==> src/rtl/leitor_framebuffer.sv <==
// leitor_framebuffer: streams a stored IMG_W x IMG_H, 8-bit frame out of the
// framebuffer RAM in raster order onto a valid/ready pixel stream with
// start-of-frame and end-of-line markers.
//
// RAM reads are issued one per cycle while credits allow. A 2-entry FIFO
// absorbs the one-cycle RAM read latency. Credits count FIFO entries plus the
// in-flight read, so the FIFO cannot overflow under backpressure.
//
// Optional build macro: LEITOR_FRAMEBUFFER_LOOP_EN
//   defined   -> continuous scan-out; the read counter wraps after the last
//                pixel, busy stays high and done never sets.
//   undefined -> one frame per start pulse.
module leitor_framebuffer #(
    parameter int IMG_W     = 160,
    parameter int IMG_H     = 120,
    parameter int ADDR_W    = 19,
    parameter int BASE_ADDR = 0
) (
    input  logic              clk,
    input  logic              reset,
    input  logic              start,
    output logic [ADDR_W-1:0] ram_rdaddr,
    output logic              ram_rden,
    input  logic [7:0]        ram_data,
    output logic [7:0]        pix_data,
    output logic              pix_valid,
    input  logic              pix_ready,
    output logic              pix_sof,
    output logic              pix_eol,
    output logic              busy,
    output logic              done
);

    localparam int N     = IMG_W * IMG_H;
    localparam int CNT_W = (N > 1) ? $clog2(N) : 1;
    localparam int COL_W = (IMG_W > 1) ? $clog2(IMG_W) : 1;

    // FIFO entry layout: {data[7:0], sof, eol}
    localparam int ENT_W = 10;

    typedef enum logic [1:0] {
        S_IDLE  = 2'd0,
        S_READ  = 2'd1,
        S_DRAIN = 2'd2
    } state_t;

    state_t             state_q, state_d;
    logic [CNT_W-1:0]   rd_cnt_q, rd_cnt_d;
    logic [COL_W-1:0]   col_q, col_d;
    logic               ram_rden_q, ram_rden_d;
    logic [ADDR_W-1:0]  ram_rdaddr_q, ram_rdaddr_d;
    logic               tag_sof_q, tag_sof_d;
    logic               tag_eol_q, tag_eol_d;
    logic [ENT_W-1:0]   fifo0_q, fifo0_d;
    logic [ENT_W-1:0]   fifo1_q, fifo1_d;
    logic [1:0]         count_q, count_d;
    logic               busy_q, busy_d;
    logic               done_q, done_d;

    logic               push;
    logic               pop;
    logic               issue;
    logic               last_cnt;
    logic               col_last;
    logic [2:0]         credit_use;
    logic [ENT_W-1:0]   entry_in;

    // Handshake, credit and issue decisions for the current cycle
    always_comb begin
        push       = ram_rden_q;
        pop        = (count_q != 2'd0) && pix_ready;
        // Occupancy after this edge's pop plus the read still in flight;
        // counting the pop lets a full-rate stream keep issuing every cycle.
        credit_use = {1'b0, count_q} + {2'b00, ram_rden_q} - {2'b00, pop};
        issue      = (state_q == S_READ) && (credit_use < 3'd2);
        last_cnt   = (rd_cnt_q == CNT_W'(N - 1));
        col_last   = (col_q == COL_W'(IMG_W - 1));
        entry_in   = {ram_data, tag_sof_q, tag_eol_q};
    end

    // Next-state logic: FSM, read counter, address and marker tagging
    always_comb begin
        state_d      = state_q;
        rd_cnt_d     = rd_cnt_q;
        col_d        = col_q;
        ram_rden_d   = issue;
        ram_rdaddr_d = ram_rdaddr_q;
        tag_sof_d    = tag_sof_q;
        tag_eol_d    = tag_eol_q;
        busy_d       = busy_q;
        done_d       = done_q;

        case (state_q)
            S_IDLE: begin
                if (start) begin
                    done_d   = 1'b0;
                    busy_d   = 1'b1;
                    rd_cnt_d = '0;
                    col_d    = '0;
                    state_d  = S_READ;
                end
            end

            S_READ: begin
                if (issue) begin
                    ram_rdaddr_d = ADDR_W'(BASE_ADDR) + ADDR_W'(rd_cnt_q);
                    // Markers travel with the read so the FIFO head carries
                    // them without any division on the output side.
                    tag_sof_d    = (rd_cnt_q == '0);
                    tag_eol_d    = col_last;
                    col_d        = col_last ? '0 : col_q + COL_W'(1);
                    if (last_cnt) begin
`ifdef LEITOR_FRAMEBUFFER_LOOP_EN
                        rd_cnt_d = '0;
`else
                        state_d  = S_DRAIN;
`endif
                    end else begin
                        rd_cnt_d = rd_cnt_q + CNT_W'(1);
                    end
                end
            end

            S_DRAIN: begin
                // No reads remain; the frame ends when the only pixel left
                // (the last one) is handed off.
                if (pop && (count_q == 2'd1) && !ram_rden_q) begin
                    state_d = S_IDLE;
                    done_d  = 1'b1;
                    busy_d  = 1'b0;
                end
            end

            default: begin
                state_d = S_IDLE;
            end
        endcase
    end

    // Two-entry FIFO: fifo0 is always the head, fifo1 the second entry
    always_comb begin
        fifo0_d = fifo0_q;
        fifo1_d = fifo1_q;
        count_d = count_q;

        case ({push, pop})
            2'b10: begin
                if (count_q == 2'd0) begin
                    fifo0_d = entry_in;
                end else begin
                    fifo1_d = entry_in;
                end
                count_d = count_q + 2'd1;
            end

            2'b01: begin
                fifo0_d = fifo1_q;
                count_d = count_q - 2'd1;
            end

            2'b11: begin
                if (count_q == 2'd1) begin
                    fifo0_d = entry_in;
                end else begin
                    fifo0_d = fifo1_q;
                    fifo1_d = entry_in;
                end
            end

            default: begin
            end
        endcase
    end

    // State registers; async reset also discards any in-flight read
    always_ff @(posedge clk or posedge reset) begin
        if (reset) begin
            state_q      <= S_IDLE;
            rd_cnt_q     <= '0;
            col_q        <= '0;
            ram_rden_q   <= 1'b0;
            ram_rdaddr_q <= ADDR_W'(BASE_ADDR);
            tag_sof_q    <= 1'b0;
            tag_eol_q    <= 1'b0;
            fifo0_q      <= '0;
            fifo1_q      <= '0;
            count_q      <= 2'd0;
            busy_q       <= 1'b0;
            done_q       <= 1'b0;
        end else begin
            state_q      <= state_d;
            rd_cnt_q     <= rd_cnt_d;
            col_q        <= col_d;
            ram_rden_q   <= ram_rden_d;
            ram_rdaddr_q <= ram_rdaddr_d;
            tag_sof_q    <= tag_sof_d;
            tag_eol_q    <= tag_eol_d;
            fifo0_q      <= fifo0_d;
            fifo1_q      <= fifo1_d;
            count_q      <= count_d;
            busy_q       <= busy_d;
            done_q       <= done_d;
        end
    end

    assign ram_rdaddr = ram_rdaddr_q;
    assign ram_rden   = ram_rden_q;
    assign pix_valid  = (count_q != 2'd0);
    assign pix_data   = fifo0_q[9:2];
    assign pix_sof    = fifo0_q[1];
    assign pix_eol    = fifo0_q[0];
    assign busy       = busy_q;
    assign done       = done_q;

endmodule

==> config.mk <==
export PLATFORM = ihp-sg13g2
export DESIGN_NAME = leitor_framebuffer
export DESIGN_NICKNAME = d
export VERILOG_FILES = /design/src/rtl/leitor_framebuffer.sv
export SDC_FILE = /design/constraint.sdc
export NUM_CORES = 1
export LEC_CHECK = 0
export BUFFER_PORTS_ARGS = -buffer_cell sg13g2_buf_2
export CORE_AREA = 30 30 151 154
export DETAILED_ROUTE_END_ITERATION = 8
export DIE_AREA = 0 0 181 184
export GPL_TIMING_DRIVEN = 0
export PLACE_DENSITY = 0.7
export RECOVER_POWER = 100
export SYNTH_ARGS = -nofsm -noshare
export SYNTH_HDL_FRONTEND = slang
export SYNTH_SLANG_ARGS = --single-unit
==> constraint.sdc <==
create_clock -name clk -period 4.95 [get_ports clk]
set_input_delay 0.99 -clock clk [delete_from_list [all_inputs] [get_ports clk]]
set_output_delay 0.99 -clock clk [all_outputs]
set_load 0.02 [all_outputs]
## Word-level counts from Yosys, hierarchy flattened

Index checks and enable logic that the tools add are counted.
W data, S select, Z words.

| storage, ports and cells | value |
|---|---|
| bits in registers | 67 |
| latch bits | 0 |
| RAM bits | 0 |
| ROM bits | 0 |
| bits of input ports | 12 |
| output and inout bits | 33 |
| word-level logic and storage cells | 82 |
| memories | 0 |

| cells by class | value |
|---|---|
| add/subtract/negate cells | 6 |
| $mul | 0 |
| div/mod/pow operators | 0 |
| $lt $le $gt $ge | 1 |
| eq/ne operators | 16 |
| shift operators | 0 |
| multiplexer cells | 26 |
| bitwise gates (word level) | 0 |
| reduce and logical (&&, ||, !) cells | 21 |

Operators by type and width:

| operator | count |
|---|---|
| $mux W15 | 3 |
| $mux W10 | 4 |
| $pmux W10 S3 | 1 |
| $pmux W15 S2 | 1 |
| $mux W8 | 3 |
| $pmux W10 S2 | 1 |
| $ne A2 B2 Y1 const B | 8 |
| $pmux W8 S2 | 1 |
| $add A15 B1 Y15 const B | 1 |
| $eq A15 B15 Y1 const B | 1 |
| $logic_not A15 Y1 | 1 |
| $reduce_bool A2 Y1 | 5 |
| $reduce_and A3 Y1 | 3 |
| $add A8 B1 Y8 const B | 1 |
| $eq A8 B8 Y1 const B | 1 |
| $mux W2 | 4 |
| $reduce_and A4 Y1 | 2 |
| $eq A2 B1 Y1 const B | 3 |
| $eq A2 B2 Y1 const B | 3 |
| $pmux W2 S3 | 1 |
| $logic_and A1 B1 Y1 | 4 |
| $logic_not A2 Y1 | 2 |
| $mux W1 | 4 |
| $pmux W1 S2 | 2 |
| other kinds (9) | 10 |

## Longest topological paths before layout

Gate-level depths: netlist of run 1.

| depth | value |
|---|---|
| word-level depth | 7 |
| gate-level depth with buffers | 7 |
| depth with buffers taken out | 6 |

## Least setup slack after synthesis of run 1

No wires, ideal clock.

| timing path | value |
|---|---|
| path kind | input to register |
| start point | input pix_ready |
| end point | register ram_rdaddr_q[6], in the netlist ram_rdaddr[6] |
| library setup time | 0.122 ns |
| arrival time | 1.701 ns |
| data required time | 4.828 ns |
| setup slack | 3.127 ns |
| stages on the path | 6 |
| path buffers | 2 |
| cell sequence | a21o_1 buf_2 nand2_1 inv_1 buf_2 mux2_1 |

| on the way | value |
|---|---|
| longest elaborated chain between the ends | 5 |

RTL lines:

| what | line | source |
|---|---|---|
| start: declaration | 27 | `input logic pix_ready,` |
| $logic_and A1 B1 Y1 | 71 | `pop = (count_q != 2'd0) && pix_ready;` |
| $sub A3 B1 Y3 | 74 | `credit_use = {1'b0, count_q} + {2'b00, ram_rden_q} - {2'b00, pop};` |
| $lt A3 B2 Y1 | 75 | `issue = (state_q == S_READ) && (credit_use < 3'd2);` |
| $logic_and A1 B1 Y1 | 75 |  |
| net issue | 62 | `logic issue;` |
| $reduce_and A2 Y1 (no source line) | - |  |
| end signal: assignment | 182 | `ram_rdaddr_q <= ADDR_W'(BASE_ADDR);` |
| end signal: assignment | 195 | `ram_rdaddr_q <= ram_rdaddr_d;` |
| end: declaration | 51 | `logic [ADDR_W-1:0] ram_rdaddr_q, ram_rdaddr_d;` |

The timed path passes the listed nets, and every way through them passes these cells.
A chain may end at the register's enable or synchronous reset.

## Final worst setup path of run 1

| timing path | value |
|---|---|
| start point | input pix_ready |
| end point | register ram_rdaddr_q[7], in the netlist ram_rdaddr[7] |

The elaborated chain is that of the path after synthesis.

==> results of run 1 <==
-- tightest hold or removal path, stage by stage (launching register included) --
cell and delay (ns):
sg13g2_dfrbpq_1 0.18, sg13g2_nand2_1 0.04, sg13g2_o21ai_1 0.04
-- sequential cells by signal, indices dropped and copies added (netlist names) --
register / count
tag_sof_q: 1
state_q: 2
col_q: 8
count_q: 2
ram_rdaddr: 15
fifo1_q: 10
rd_cnt_q: 15
done: 1
busy: 1
tag_eol_q: 1
fifo0_q: 10
ram_rden: 1
-- synthesized netlist by cell type --
library cell     instances
sg13g2_tielo             1
sg13g2_and2_1            1
sg13g2_buf_8             1
sg13g2_dfrbpq_1         67
sg13g2_o21ai_1          23
sg13g2_and4_1            2
sg13g2_xnor2_1           3
sg13g2_nand4_1          12
sg13g2_buf_2             3
sg13g2_or2_1             1
sg13g2_nand2_1           9
sg13g2_buf_1            11
sg13g2_mux2_2            1
sg13g2_nand3b_1          9
sg13g2_nand2b_1          2
sg13g2_or4_1             1
sg13g2_mux2_1           45
sg13g2_nor4_1            6
sg13g2_nor3_1            4
sg13g2_and3_1            1
sg13g2_buf_4             2
sg13g2_or3_1             7
sg13g2_inv_1             9
sg13g2_or3_2             1
sg13g2_a21o_1            4
sg13g2_nor2_1           10
sg13g2_nor2b_1          10
sg13g2_nor2_2            1
sg13g2_a21oi_1          14
sg13g2_nand3_1          10
sg13g2_xor2_1            3
-- cells by family (layout without fill, tap and decap cells) --
group | count (synthesis) | in the layout | share of synthesized area [%]
flip-flops | 67 | 67 | 57.78
AO/OA/AOI/OAI | 41 | 41 | 6.803
buffers and inverters | 26 | 118 | 3.673
XOR/XNOR | 6 | 6 | 1.533
other | 1 | 4 | 0.1278
multiplexers | 46 | 46 | 14.72
AND/OR/NAND/NOR | 87 | 87 | 15.36
-- layout make-up --
| type | count | share of cell area [%] |
|---|---|---|
| inverters | 9 | 0.7401 |
| clock buffers | 17 | 5.921 |
| multi-input cells | 180 | 32.98 |
| repair buffers | 62 | 7.045 |
| plain buffers | 17 | 2.220 |
| tie cells | 4 | 0.4386 |
| clock inverters | 13 | 1.069 |
| flip-flops and latches | 67 | 49.59 |
-- power groups by stage --
stage	sequential (W)	clock [W]	combinational [W]
final	0.00104	0.000404	0.000474
after global routing	0.00105	0.000436	0.000521
after CTS	0.00104	0.000413	0.000502
after detailed placement	0.00105	0	0.000499
after global placement	0.00104	0	0.000472
after floorplan	0.00107	0	0.000316
-- worst paths after layout --
kind	from	endpoint	cells after the start
setup / recovery	pix_ready	ram_rdaddr[7]$_DFFE_PP0P_	8
hold reg to reg	ram_rdaddr[4]$_DFFE_PP0P_	ram_rdaddr[4]$_DFFE_PP0P_	2
setup reg to reg	ram_rden$_DFF_PP0_	ram_rdaddr[7]$_DFFE_PP0P_	8
hold / removal	ram_rdaddr[4]$_DFFE_PP0P_	ram_rdaddr[4]$_DFFE_PP0P_	2
min in group asynchronous	reset	fifo1_q[4]$_DFFE_PP0P_	4
max in group asynchronous	reset	ram_rdaddr[3]$_DFFE_PP0P_	6
-- metrics by stage --
step | std cells | setup WS [ns] | utilization, % | hold WS [ns]
finish | 369 | 2.842 | 45.42 | 0.2865
CTS | 369 | 2.984 | 45.89 | 0.2903
floorplan | 277 | 2.581 | - | 0.2694
detailed placement | 339 | 2.640 | 42.72 | 0.2809
global placement | 317 | 2.066 | 41.62 | 0.2743
global route | 369 | 2.747 | 45.42 | 0.3061
-- per-layer routing --
metal	track usage (%)	vias to the layer above	wire, microns
Metal5	0	-	15
Metal3	7.420	41	4961
Metal4	0	2	197
Metal2	10.47	1063	5247
Metal1	-	1213	-
-- layout by cell type, fill, tap and decap left out, types with 6 or more instances in the layout --
| cell type | instances |
|---|---|
| sg13g2_buf_1 | 68 |
| sg13g2_dfrbpq_1 | 67 |
| sg13g2_mux2_1 | 45 |
| sg13g2_o21ai_1 | 23 |
| sg13g2_inv_1 | 22 |
| sg13g2_buf_8 | 17 |
| sg13g2_a21oi_1 | 14 |
| sg13g2_nand4_1 | 12 |
| sg13g2_nor2b_1 | 10 |
| sg13g2_nand3_1 | 10 |
| sg13g2_nor2_1 | 10 |
| sg13g2_nand2_1 | 9 |
| sg13g2_nand3b_1 | 9 |
| sg13g2_buf_2 | 9 |
| sg13g2_or3_1 | 7 |
| sg13g2_nor4_1 | 6 |
==> metrics.txt, run 1 <==
# TYPE chip_impl_metric gauge
chip_impl_metric{name="ir_worst_vdd",unit="uV"} 4614
chip_impl_metric{name="cts_repair_resize_count",unit=""} 0
chip_impl_metric{name="routabilityCongestion",unit=""} 0.5149
chip_impl_metric{name="layout-drive-gt1-share",unit="%"} 8.401
chip_impl_info{name="clock-root-buffer",value="sg13g2_buf_4"} 1
chip_impl_metric{name="num_tap_cells",unit=""} 0
chip_impl_metric{name="finish.instance_area",unit="sq um"} 6619
chip_impl_metric{name="placement.io_buffers",unit=""} 40
chip_impl_metric{name="synth_top_area_share",unit="%"} 57.78
chip_impl_metric{name="fp.dieH",unit="microns"} 184
chip_impl_metric{name="vias",unit=""} 2319
chip_impl_metric{name="hold_violations",unit=""} 0
chip_impl_metric{name="drv_fanout",unit=""} 1
chip_impl_metric{name="netlist-cell-type-count",unit=""} 31
chip_impl_metric{name="power.density_cell_area",unit="nW/um^2"} 289.9
chip_impl_metric{name="cellLeakagePower",unit="nW"} 533.6
chip_impl_info{name="crit_chain",value="buf_1 -> a21o_1 -> buf_1 -> nand2_1 -> inv_1 -> buf_1 -> buf_1 -> mux2_1"} 1
chip_impl_metric{name="synth_sequential_area_ratio",unit="%"} 57.78
chip_impl_metric{name="filler_cell_count",unit=""} 854
chip_impl_metric{name="grt_first_pass_wirelength",unit="mm"} 16.41
chip_impl_metric{name="hold_buffers",unit=""} 0
chip_impl_info{name="synth_top_cell_by_area",value="sg13g2_dfrbpq_1"} 1
chip_impl_info{name="failed_checks",value="max-fanout violations"} 1
chip_impl_metric{name="synthesis.area_per_instance",unit="sq um"} 20.73
chip_impl_metric{name="final.setup.tns",unit="ns"} 0
chip_impl_metric{name="worst-endpoint-required",unit="ns"} 5.16
chip_impl_info{name="timing.critical_path.from_type",value="input pin"} 1
chip_impl_metric{name="drc",unit=""} 0
chip_impl_metric{name="timing.final.max_slew_violations",unit=""} 0
chip_impl_info{name="tritoncts",value="done"} 1
chip_impl_metric{name="seqPwrFrac",unit="%"} 54.2
chip_impl_metric{name="worst_slew_margin_rel",unit="%"} 80.81
chip_impl_metric{name="global_route.usage.total",unit="%"} 4.386
chip_impl_metric{name="routed_wire_per_std_cell",unit="microns"} 28.24
chip_impl_metric{name="tightestPinTransition",unit="ns"} 0.4812
chip_impl_metric{name="place.detailed.hpwl",unit="mm"} 7.995
chip_impl_metric{name="post_synthesis_cells",unit=""} 274
chip_impl_metric{name="cts.clk_slew.worst_paths",unit="ns"} 0.03
chip_impl_metric{name="yosys_warning_total",unit=""} 1
chip_impl_metric{name="clk_latency",unit="ns"} 0.33
chip_impl_metric{name="synth_area",unit="sq um"} 5681
chip_impl_info{name="min-delay-path-class",value="register to register"} 1
chip_impl_metric{name="finalPower",unit="W"} 0.001919
chip_impl_metric{name="critical_path.max_fanout",unit=""} 8
chip_impl_metric{name="grt_overflow_total",unit=""} 0
chip_impl_metric{name="period_share",unit="%"} 42.59
chip_impl_metric{name="drt_iter0_markers",unit=""} 104
chip_impl_metric{name="start_util",unit="%"} 38.98
chip_impl_metric{name="cp_slowest_stage_delay",unit="ns"} 0.25
chip_impl_info{name="cpLargestDelayFamily",value="buffers and inverters"} 1
chip_impl_metric{name="cts_buffer_depth",unit=""} 2
chip_impl_metric{name="number_of_antenna_violations_at_the_first_check_in_global_routing",unit=""} 0
chip_impl_metric{name="maxCapViolations",unit=""} 0
chip_impl_metric{name="worstPathBufferInverterCount",unit=""} 5
chip_impl_metric{name="finish.net_count",unit=""} 370
chip_impl_info{name="critPathSlowestCell",value="sg13g2_buf_1"} 1
chip_impl_metric{name="routed_via_density",unit=""} 6.285
chip_impl_metric{name="cts_setup_buffers",unit=""} 0
chip_impl_metric{name="worst_clock_skew",unit="ns"} 0.002775
chip_impl_metric{name="placedInstanceArea",unit="sq um"} 6225
chip_impl_metric{name="net-switching-power",unit="W"} 0.0004659
chip_impl_metric{name="numCtsBuffers",unit=""} 17
chip_impl_info{name="timing.critical_path.to_type",value="register"} 1
chip_impl_metric{name="fp.dieW",unit="microns"} 181
chip_impl_metric{name="finalSetupViolCount",unit=""} 0
chip_impl_info{name="netlist_top_cells_area",value="sg13g2_dfrbpq_1 (58%), sg13g2_mux2_1 (14%), sg13g2_o21ai_1 (3.7%), sg13g2_nand4_1 (2.3%), sg13g2_a21oi_1 (2.2%)"} 1
chip_impl_metric{name="power.share.clock",unit="%"} 21.1
chip_impl_metric{name="synth.ff_latch_count",unit=""} 67
chip_impl_metric{name="design.core.area",unit="sq um"} 14570
chip_impl_metric{name="numClockSinks",unit=""} 67
chip_impl_metric{name="drt_first_pass_iters",unit=""} 4
chip_impl_info{name="grt_setup_unrepaired",value="false"} 1
chip_impl_metric{name="swShare",unit="%"} 24.28
chip_impl_metric{name="cts_htree_levels",unit=""} 4
chip_impl_metric{name="area.sequential",unit="sq um"} 3282
chip_impl_metric{name="layout_stage_area_growth_over_the_synthesis_result",unit="%"} 16.51
chip_impl_metric{name="finalWorstPathRequiredPeriod",unit="ns"} 2.108
chip_impl_metric{name="power_report.internal_total",unit="W"} 0.001452
chip_impl_info{name="path_common_cell",value="sg13g2_buf_1"} 1
chip_impl_metric{name="core.rowCount",unit=""} 32
chip_impl_metric{name="grt_pass1_vias",unit=""} 2431
chip_impl_metric{name="pwr-share-comb",unit="%"} 24.7
chip_impl_metric{name="f_max",unit="GHz"} 0.4744
chip_impl_metric{name="wirelength",unit="mm"} 10.42
chip_impl_metric{name="cp_data_arrival_time",unit="ns"} 2.32
chip_impl_info{name="timing_worst_setup_path_type",value="input pin to register"} 1
chip_impl_metric{name="antenna_cells",unit=""} 0
chip_impl_metric{name="footprint_of_the_multi_input_gates",unit="sq um"} 2183
chip_impl_metric{name="die_area",unit="sq um"} 33300
chip_impl_metric{name="worst-r2r-setup-slack",unit="ns"} 3.27
chip_impl_metric{name="io_pins",unit=""} 45
chip_impl_info{name="result_of_the_run",value="finished, violations left"} 1
chip_impl_metric{name="ant_nets",unit=""} 0
chip_impl_metric{name="pin_count_of_the_biggest_net_entering_global_routing",unit=""} 17
(Power assumes the default switching activity.)
==> run 2, diff against run 1 <==
Clock period 4.95 ns to 2.06 ns, I/O delays scaled along.
==> run 2 against run 1 <==
The run still ends with max-fanout violations unresolved. Register-to-register slack lost 2.9 ns. Power up 140%. Die area unchanged. Critical path depth unchanged. Sequential share of layout area unchanged. Core utilization stayed put. Worst hold slack got worse by 0.0073 ns. Critical path type is now register to register. Largest cell class unchanged. Largest power group unchanged.
==> metrics.txt, run 2 (synthesis results as in run 1) <==
# TYPE chip_impl_metric gauge
chip_impl_metric{name="fp.dieW",unit="microns"} 181
chip_impl_metric{name="finish.instance_area",unit="sq um"} 6619
chip_impl_info{name="layout.cells.most_common",value="sg13g2_dfrbpq_1"} 1
chip_impl_metric{name="antenna_cells",unit=""} 0
chip_impl_metric{name="place.detailed.hpwl",unit="mm"} 7.995
chip_impl_metric{name="cellLeakagePower",unit="nW"} 533.7
chip_impl_info{name="timing_worst_setup_path_type",value="register to register"} 1
chip_impl_metric{name="start_util",unit="%"} 38.98
chip_impl_metric{name="hold_buffers",unit=""} 0
chip_impl_info{name="timing.critical_path.from_type",value="register"} 1
chip_impl_metric{name="finish.net_count",unit=""} 370
chip_impl_metric{name="fin_util",unit="%"} 45.42
chip_impl_info{name="tritoncts",value="done"} 1
chip_impl_metric{name="number_of_antenna_violations_at_the_first_check_in_global_routing",unit=""} 0
chip_impl_metric{name="swShare",unit="%"} 24.30
chip_impl_metric{name="cts.clk_slew.worst_paths",unit="ns"} 0.03
chip_impl_info{name="min-delay-path-class",value="input pin to register"} 1
chip_impl_metric{name="seqPwrFrac",unit="%"} 54.2
chip_impl_metric{name="maxCapViolations",unit=""} 0
chip_impl_metric{name="routabilityCongestion",unit=""} 0.5149
chip_impl_metric{name="power.density_cell_area",unit="nW/um^2"} 696.6
chip_impl_metric{name="routed_wire_per_std_cell",unit="microns"} 28.25
chip_impl_metric{name="timing.final.max_slew_violations",unit=""} 0
chip_impl_metric{name="ir_worst_vdd",unit="uV"} 11080
chip_impl_info{name="clock-root-buffer",value="sg13g2_buf_4"} 1
chip_impl_metric{name="cts_htree_levels",unit=""} 4
chip_impl_info{name="cp-endpoint",value="ram_rdaddr[10]$_DFFE_PP0P_"} 1
chip_impl_metric{name="cts_repair_resize_count",unit=""} 0
chip_impl_metric{name="pwr-share-comb",unit="%"} 24.7
chip_impl_metric{name="power_report.internal_total",unit="W"} 0.003490
chip_impl_metric{name="net-switching-power",unit="W"} 0.001120
chip_impl_metric{name="drc",unit=""} 0
chip_impl_metric{name="vias",unit=""} 2316
chip_impl_metric{name="worst-endpoint-required",unit="ns"} 2.27
chip_impl_metric{name="numCtsBuffers",unit=""} 17
chip_impl_metric{name="cp_slowest_stage_delay",unit="ns"} 0.25
chip_impl_metric{name="finalPower",unit="W"} 0.004611
chip_impl_metric{name="die_area",unit="sq um"} 33300
chip_impl_metric{name="critical_path.max_fanout",unit=""} 8
chip_impl_metric{name="placement.io_buffers",unit=""} 40
chip_impl_metric{name="cts_setup_buffers",unit=""} 0
chip_impl_metric{name="footprint_of_the_multi_input_gates",unit="sq um"} 2179
chip_impl_metric{name="filler_cell_count",unit=""} 854
chip_impl_info{name="result_of_the_run",value="finished, violations left"} 1
chip_impl_info{name="final_cell_mix",value="sg13g2_dfrbpq_1 (67), sg13g2_buf_1 (66), sg13g2_mux2_1 (45)"} 1
chip_impl_metric{name="drt_iter0_markers",unit=""} 110
chip_impl_metric{name="drt_first_pass_iters",unit=""} 4
chip_impl_metric{name="worst-r2r-setup-slack",unit="ns"} 0.38
chip_impl_info{name="crit-reg2reg-launch",value="ram_rden$_DFF_PP0_"} 1
chip_impl_info{name="grt_setup_unrepaired",value="false"} 1
chip_impl_metric{name="worst_slew_margin_rel",unit="%"} 80.98
chip_impl_metric{name="tightestPinTransition",unit="ns"} 0.4769
chip_impl_metric{name="placedInstanceArea",unit="sq um"} 6225
chip_impl_info{name="r2r_end",value="ram_rdaddr[10]$_DFFE_PP0P_"} 1
chip_impl_info{name="failed_checks",value="max-fanout violations"} 1
chip_impl_metric{name="period_share",unit="%"} 81.59
chip_impl_metric{name="cts_buffer_depth",unit=""} 2
chip_impl_metric{name="finalWorstPathRequiredPeriod",unit="ns"} 1.681
chip_impl_info{name="timing.critical_path.to_type",value="register"} 1
chip_impl_metric{name="power.share.clock",unit="%"} 21.1
chip_impl_metric{name="worst_clock_skew",unit="ns"} 0.002968
chip_impl_metric{name="grt_pass1_vias",unit=""} 2431
chip_impl_metric{name="design.core.area",unit="sq um"} 14570
chip_impl_info{name="setup.worst_path.start",value="ram_rden$_DFF_PP0_"} 1
chip_impl_metric{name="hold_violations",unit=""} 0
chip_impl_metric{name="pin_count_of_the_biggest_net_entering_global_routing",unit=""} 17
chip_impl_info{name="routed.top_layer",value="Metal4"} 1
chip_impl_metric{name="core.rowCount",unit=""} 32
chip_impl_metric{name="area.sequential",unit="sq um"} 3282
chip_impl_metric{name="wirelength",unit="mm"} 10.42
chip_impl_info{name="critPathSlowestCell",value="sg13g2_buf_1"} 1
chip_impl_info{name="path_common_cell",value="sg13g2_buf_1"} 1
chip_impl_metric{name="f_max",unit="GHz"} 0.5950
chip_impl_metric{name="layout-drive-gt1-share",unit="%"} 8.672
chip_impl_metric{name="finalSetupViolCount",unit=""} 0
chip_impl_metric{name="routed-wl-metal4",unit="microns"} 211
chip_impl_metric{name="r2r_cells",unit=""} 8
chip_impl_metric{name="num_tap_cells",unit=""} 0
chip_impl_metric{name="grt_overflow_total",unit=""} 0
chip_impl_metric{name="wl_metal2",unit="mm"} 5.230
chip_impl_metric{name="io_pins",unit=""} 45
chip_impl_metric{name="numClockSinks",unit=""} 67
chip_impl_metric{name="ant_nets",unit=""} 0
chip_impl_metric{name="clk_latency",unit="ns"} 0.33
chip_impl_metric{name="grt_first_pass_wirelength",unit="mm"} 16.41
chip_impl_metric{name="layout_stage_area_growth_over_the_synthesis_result",unit="%"} 16.51
chip_impl_info{name="crit_chain",value="o21ai_1 -> a21o_1 -> buf_1 -> nand2_1 -> inv_1 -> buf_1 -> buf_1 -> mux2_1"} 1
chip_impl_metric{name="global_route.usage.total",unit="%"} 4.386
chip_impl_metric{name="routed_via_density",unit=""} 6.276
chip_impl_metric{name="drv_fanout",unit=""} 1
chip_impl_metric{name="fp.dieH",unit="microns"} 184
chip_impl_metric{name="metal3WireLength",unit="mm"} 4.981
chip_impl_metric{name="cp_data_arrival_time",unit="ns"} 1.89
-- run 2: stage by stage --
step / setup slack, ns / hold WS [ns] / instances / setup TNS (ns)
CTS: 0.4463 / 0.2682 / 369 / 0
finish: 0.3793 / 0.2791 / 369 / 0
detailed placement: 0.3278 / 0.2809 / 339 / 0
floorplan: 0.2692 / 0.2694 / 277 / 0
global placement: -0.2456 / 0.2743 / 317 / -15.41
global route: 0.2242 / 0.2566 / 369 / 0
-- run 2: power by group through the flow --
stage,combinational (W),clock [W],sequential (W)
4_1_cts,0.00121,0.000993,0.00250
6_report,0.00114,0.000972,0.00250
5_1_grt,0.00125,0.00105,0.00253
3_3_place_gp,0.00113,0,0.00251
3_5_place_dp,0.00120,0,0.00252
2_1_floorplan,0.000758,0,0.00257
-- run 2: layout make-up --
class | count | area share, %
clock inverters | 13 | 1.069
multi-input cells | 180 | 32.92
tie cells | 4 | 0.4386
plain buffers | 17 | 2.220
repair buffers | 62 | 7.100
inverters | 9 | 0.7401
flip-flops and latches | 67 | 49.59
clock buffers | 17 | 5.921
-- run 2: metal layers --
layer   vias up  global-route usage (%)
Metal5        -                       0
Metal4        0                       0
Metal3       44                   7.420
Metal2     1059                   10.47
Metal1     1213                       -
-- run 2: worst min-delay path by stage --
stage | from | to | cells after the start
after floorplan | col_q[4]$_DFFE_PP0P_ | col_q[4]$_DFFE_PP0P_ | 1
after global placement | ram_rdaddr[11]$_DFFE_PP0P_ | ram_rdaddr[11]$_DFFE_PP0P_ | 2
after detailed placement | ram_rdaddr[5]$_DFFE_PP0P_ | ram_rdaddr[5]$_DFFE_PP0P_ | 2
after CTS | start | state_q[0]$_DFFE_PP0P_ | 3
after global routing | ram_data[4] | fifo1_q[6]$_DFFE_PP0P_ | 2
final | start | state_q[0]$_DFFE_PP0P_ | 3
-- run 2: critical path: cells and delay by family, from the launching register on --
kind	cells	cell delay [ns]
compound gates	2	0.25
buf+inv	4	0.64
flops	1	0.24
mux	1	0.22
simple gates	1	0.20
==> run 3, diff against run 2 <==
Clock period 2.06 ns to 1.6 ns, I/O delays scaled along.
==> run 3 against run 2 <==
Critical endpoint is now rd_cnt_q[8]$_DFFE_PP0P_. Clock-buffer cell count unchanged. Worst setup slack lost 0.28 ns. Clock power up 30%. Largest cell class unchanged. Critical path depth grew 1. Global-route usage rose by 0.055 points. The flow still finishes with violations (max-fanout violations). Highest routed layer unchanged.
==> metrics.txt, run 3 (synthesis results as in run 1) <==
# TYPE chip_impl_metric gauge
chip_impl_metric{name="core.rowCount",unit=""} 32
chip_impl_metric{name="period_share",unit="%"} 94.08
chip_impl_metric{name="grt_pass1_vias",unit=""} 2446
chip_impl_metric{name="pin_count_of_the_biggest_net_entering_global_routing",unit=""} 17
chip_impl_metric{name="numClockSinks",unit=""} 67
chip_impl_metric{name="drt_first_pass_iters",unit=""} 4
chip_impl_metric{name="worst_slew_margin_rel",unit="%"} 82.99
chip_impl_metric{name="worst-endpoint-required",unit="ns"} 1.80
chip_impl_info{name="timing.critical_path.from_type",value="register"} 1
chip_impl_metric{name="ant_nets",unit=""} 0
chip_impl_metric{name="cts_buffer_depth",unit=""} 2
chip_impl_metric{name="drt_iter0_markers",unit=""} 74
chip_impl_metric{name="filler_cell_count",unit=""} 842
chip_impl_metric{name="routed_via_density",unit=""} 6.400
chip_impl_metric{name="grt_first_pass_wirelength",unit="mm"} 16.75
chip_impl_metric{name="tightestPinTransition",unit="ns"} 0.4265
chip_impl_metric{name="finish.instance_area",unit="sq um"} 6666
chip_impl_metric{name="vias",unit=""} 2368
chip_impl_metric{name="grt_overflow_total",unit=""} 0
chip_impl_metric{name="fin_cells",unit=""} 370
chip_impl_metric{name="fp.dieW",unit="microns"} 181
chip_impl_metric{name="cts_htree_levels",unit=""} 4
chip_impl_metric{name="io_pins",unit=""} 45
chip_impl_info{name="busiest_layer",value="Metal2"} 1
chip_impl_metric{name="routed_wire_per_std_cell",unit="microns"} 28.94
chip_impl_metric{name="num_tap_cells",unit=""} 0
chip_impl_metric{name="timing.final.max_slew_violations",unit=""} 0
chip_impl_metric{name="cp_data_arrival_time",unit="ns"} 1.71
chip_impl_metric{name="routabilityCongestion",unit=""} 0.5175
chip_impl_metric{name="ir_worst_vdd",unit="uV"} 8324
chip_impl_metric{name="power.density_cell_area",unit="nW/um^2"} 899.2
chip_impl_metric{name="use_metal3",unit="%"} 7.625
chip_impl_metric{name="numPlacedInstances",unit=""} 339
chip_impl_metric{name="fin_util",unit="%"} 45.74
chip_impl_metric{name="f_max",unit="GHz"} 0.6643
chip_impl_metric{name="layout_stage_area_growth_over_the_synthesis_result",unit="%"} 17.34
chip_impl_metric{name="clk_latency",unit="ns"} 0.33
chip_impl_metric{name="finish.net_count",unit=""} 371
chip_impl_metric{name="drc",unit=""} 0
chip_impl_metric{name="finalSetupViolCount",unit=""} 0
chip_impl_metric{name="area.sequential",unit="sq um"} 3282
chip_impl_info{name="final_cell_mix",value="sg13g2_dfrbpq_1 (67), sg13g2_buf_1 (64), sg13g2_mux2_1 (45)"} 1
chip_impl_info{name="layout.cells.most_common",value="sg13g2_dfrbpq_1"} 1
chip_impl_info{name="clock-root-buffer",value="sg13g2_buf_4"} 1
chip_impl_metric{name="footprint_of_the_multi_input_gates",unit="sq um"} 2208
chip_impl_metric{name="hold-worst-slack",unit="ns"} 0.1872
chip_impl_metric{name="fp.dieH",unit="microns"} 184
chip_impl_info{name="timing_worst_setup_path_type",value="register to register"} 1
chip_impl_metric{name="worst_clock_skew",unit="ns"} 0.002984
chip_impl_metric{name="place.detailed.hpwl",unit="mm"} 8.005
chip_impl_metric{name="numCtsBuffers",unit=""} 17
chip_impl_metric{name="layout-drive-gt1-share",unit="%"} 10.54
chip_impl_metric{name="hold_violations",unit=""} 0
chip_impl_metric{name="critical_path.max_fanout",unit=""} 8
chip_impl_metric{name="placedInstanceArea",unit="sq um"} 6227
chip_impl_metric{name="design.core.area",unit="sq um"} 14570
chip_impl_metric{name="cts.clk_slew.worst_paths",unit="ns"} 0.03
chip_impl_info{name="failed_checks",value="max-fanout violations"} 1
chip_impl_metric{name="die_area",unit="sq um"} 33300
chip_impl_info{name="tritoncts",value="done"} 1
chip_impl_metric{name="global_route.usage.metal4",unit="%"} 0.06684
chip_impl_metric{name="gr-usage-metal2",unit="%"} 10.39
chip_impl_metric{name="start_util",unit="%"} 38.98
chip_impl_metric{name="global_route.usage.total",unit="%"} 4.442
chip_impl_metric{name="hold_buffers",unit=""} 0
chip_impl_info{name="grt_setup_unrepaired",value="true"} 1
chip_impl_metric{name="wirelength",unit="mm"} 10.71
chip_impl_metric{name="antenna_cells",unit=""} 0
chip_impl_metric{name="placement.io_buffers",unit=""} 40
chip_impl_metric{name="final.setup.tns",unit="ns"} 0
chip_impl_info{name="timing.critical_path.to_type",value="register"} 1
chip_impl_metric{name="number_of_antenna_violations_at_the_first_check_in_global_routing",unit=""} 0
chip_impl_metric{name="cellLeakagePower",unit="nW"} 534.5
chip_impl_info{name="result_of_the_run",value="finished, violations left"} 1
chip_impl_info{name="min-delay-path-class",value="input pin to register"} 1
chip_impl_metric{name="maxCapViolations",unit=""} 0
chip_impl_metric{name="drv_fanout",unit=""} 1
chip_impl_metric{name="finalWorstPathRequiredPeriod",unit="ns"} 1.505
-- run 3: per-layer routing --
metal	up-vias	wire (microns)
Metal5	-	0
Metal4	0	202
Metal3	39	5179
Metal2	1120	5326
Metal1	1209	-
-- run 3: through the flow --
step	power, W	setup WS (ns)
after CTS	0.006075	0.05080
after global placement	0.004679	0.1161
after floorplan	0.004278	0.3699
after global routing	0.006266	-0.02831
final	0.005994	0.09471
after detailed placement	0.004798	-0.1063
-- run 3: power breakdown --
part / internal [W] / total [W] / switching [W]
combinational: 0.000754 / 0.00151 / 0.000752
sequential: 0.00297 / 0.00323 / 0.000251
clock: 0.000777 / 0.00126 / 0.000484
-- run 3: final cells by class --
class,count,area share [%]
Tie cell,4,0.4355
Inverter,9,0.7349
Clock inverter,13,1.062
Buffer,17,2.368
Multi-Input combinational cell,180,33.12
Timing Repair Buffer,63,7.158
Sequential cell,67,49.24
Clock buffer,17,5.879
-- run 3: worst paths after layout --
check                           cells past startpoint  slack (ns)                          to                  startpoint
worst max-delay path                                9        0.09     rd_cnt_q[8]$_DFFE_PP0P_     rd_cnt_q[0]$_DFFE_PP0P_
worst min-delay path                                2        0.19      fifo1_q[8]$_DFFE_PP0P_                 ram_data[6]
worst max register to register                      9        0.09     rd_cnt_q[8]$_DFFE_PP0P_     rd_cnt_q[0]$_DFFE_PP0P_
worst min register to register                      2        0.29  ram_rdaddr[11]$_DFFE_PP0P_  ram_rdaddr[11]$_DFFE_PP0P_
max in group asynchronous                           5        0.67        col_q[1]$_DFFE_PP0P_                       reset
min in group asynchronous                           3        0.37      state_q[1]$_DFFE_PP0P_                       reset
-- run 3: what timing repair did --
action,4_1_cts,5_1_grt
endpoints found under the setup margin,13,12
setup buffers,1,0
pin swaps,1,0
cloned,0,0
resized for setup,1,3
-- run 3: worst max-delay path, cell delays in order, from the launching register on --
cell             delay, ns
sg13g2_dfrbpq_1       0.19
sg13g2_buf_8          0.08
sg13g2_buf_1          0.15
sg13g2_nand4_1        0.20
sg13g2_buf_1          0.18
sg13g2_nor2_2         0.11
sg13g2_nand4_1        0.14
sg13g2_buf_4          0.13
sg13g2_or3_1          0.14
sg13g2_a21oi_1        0.08
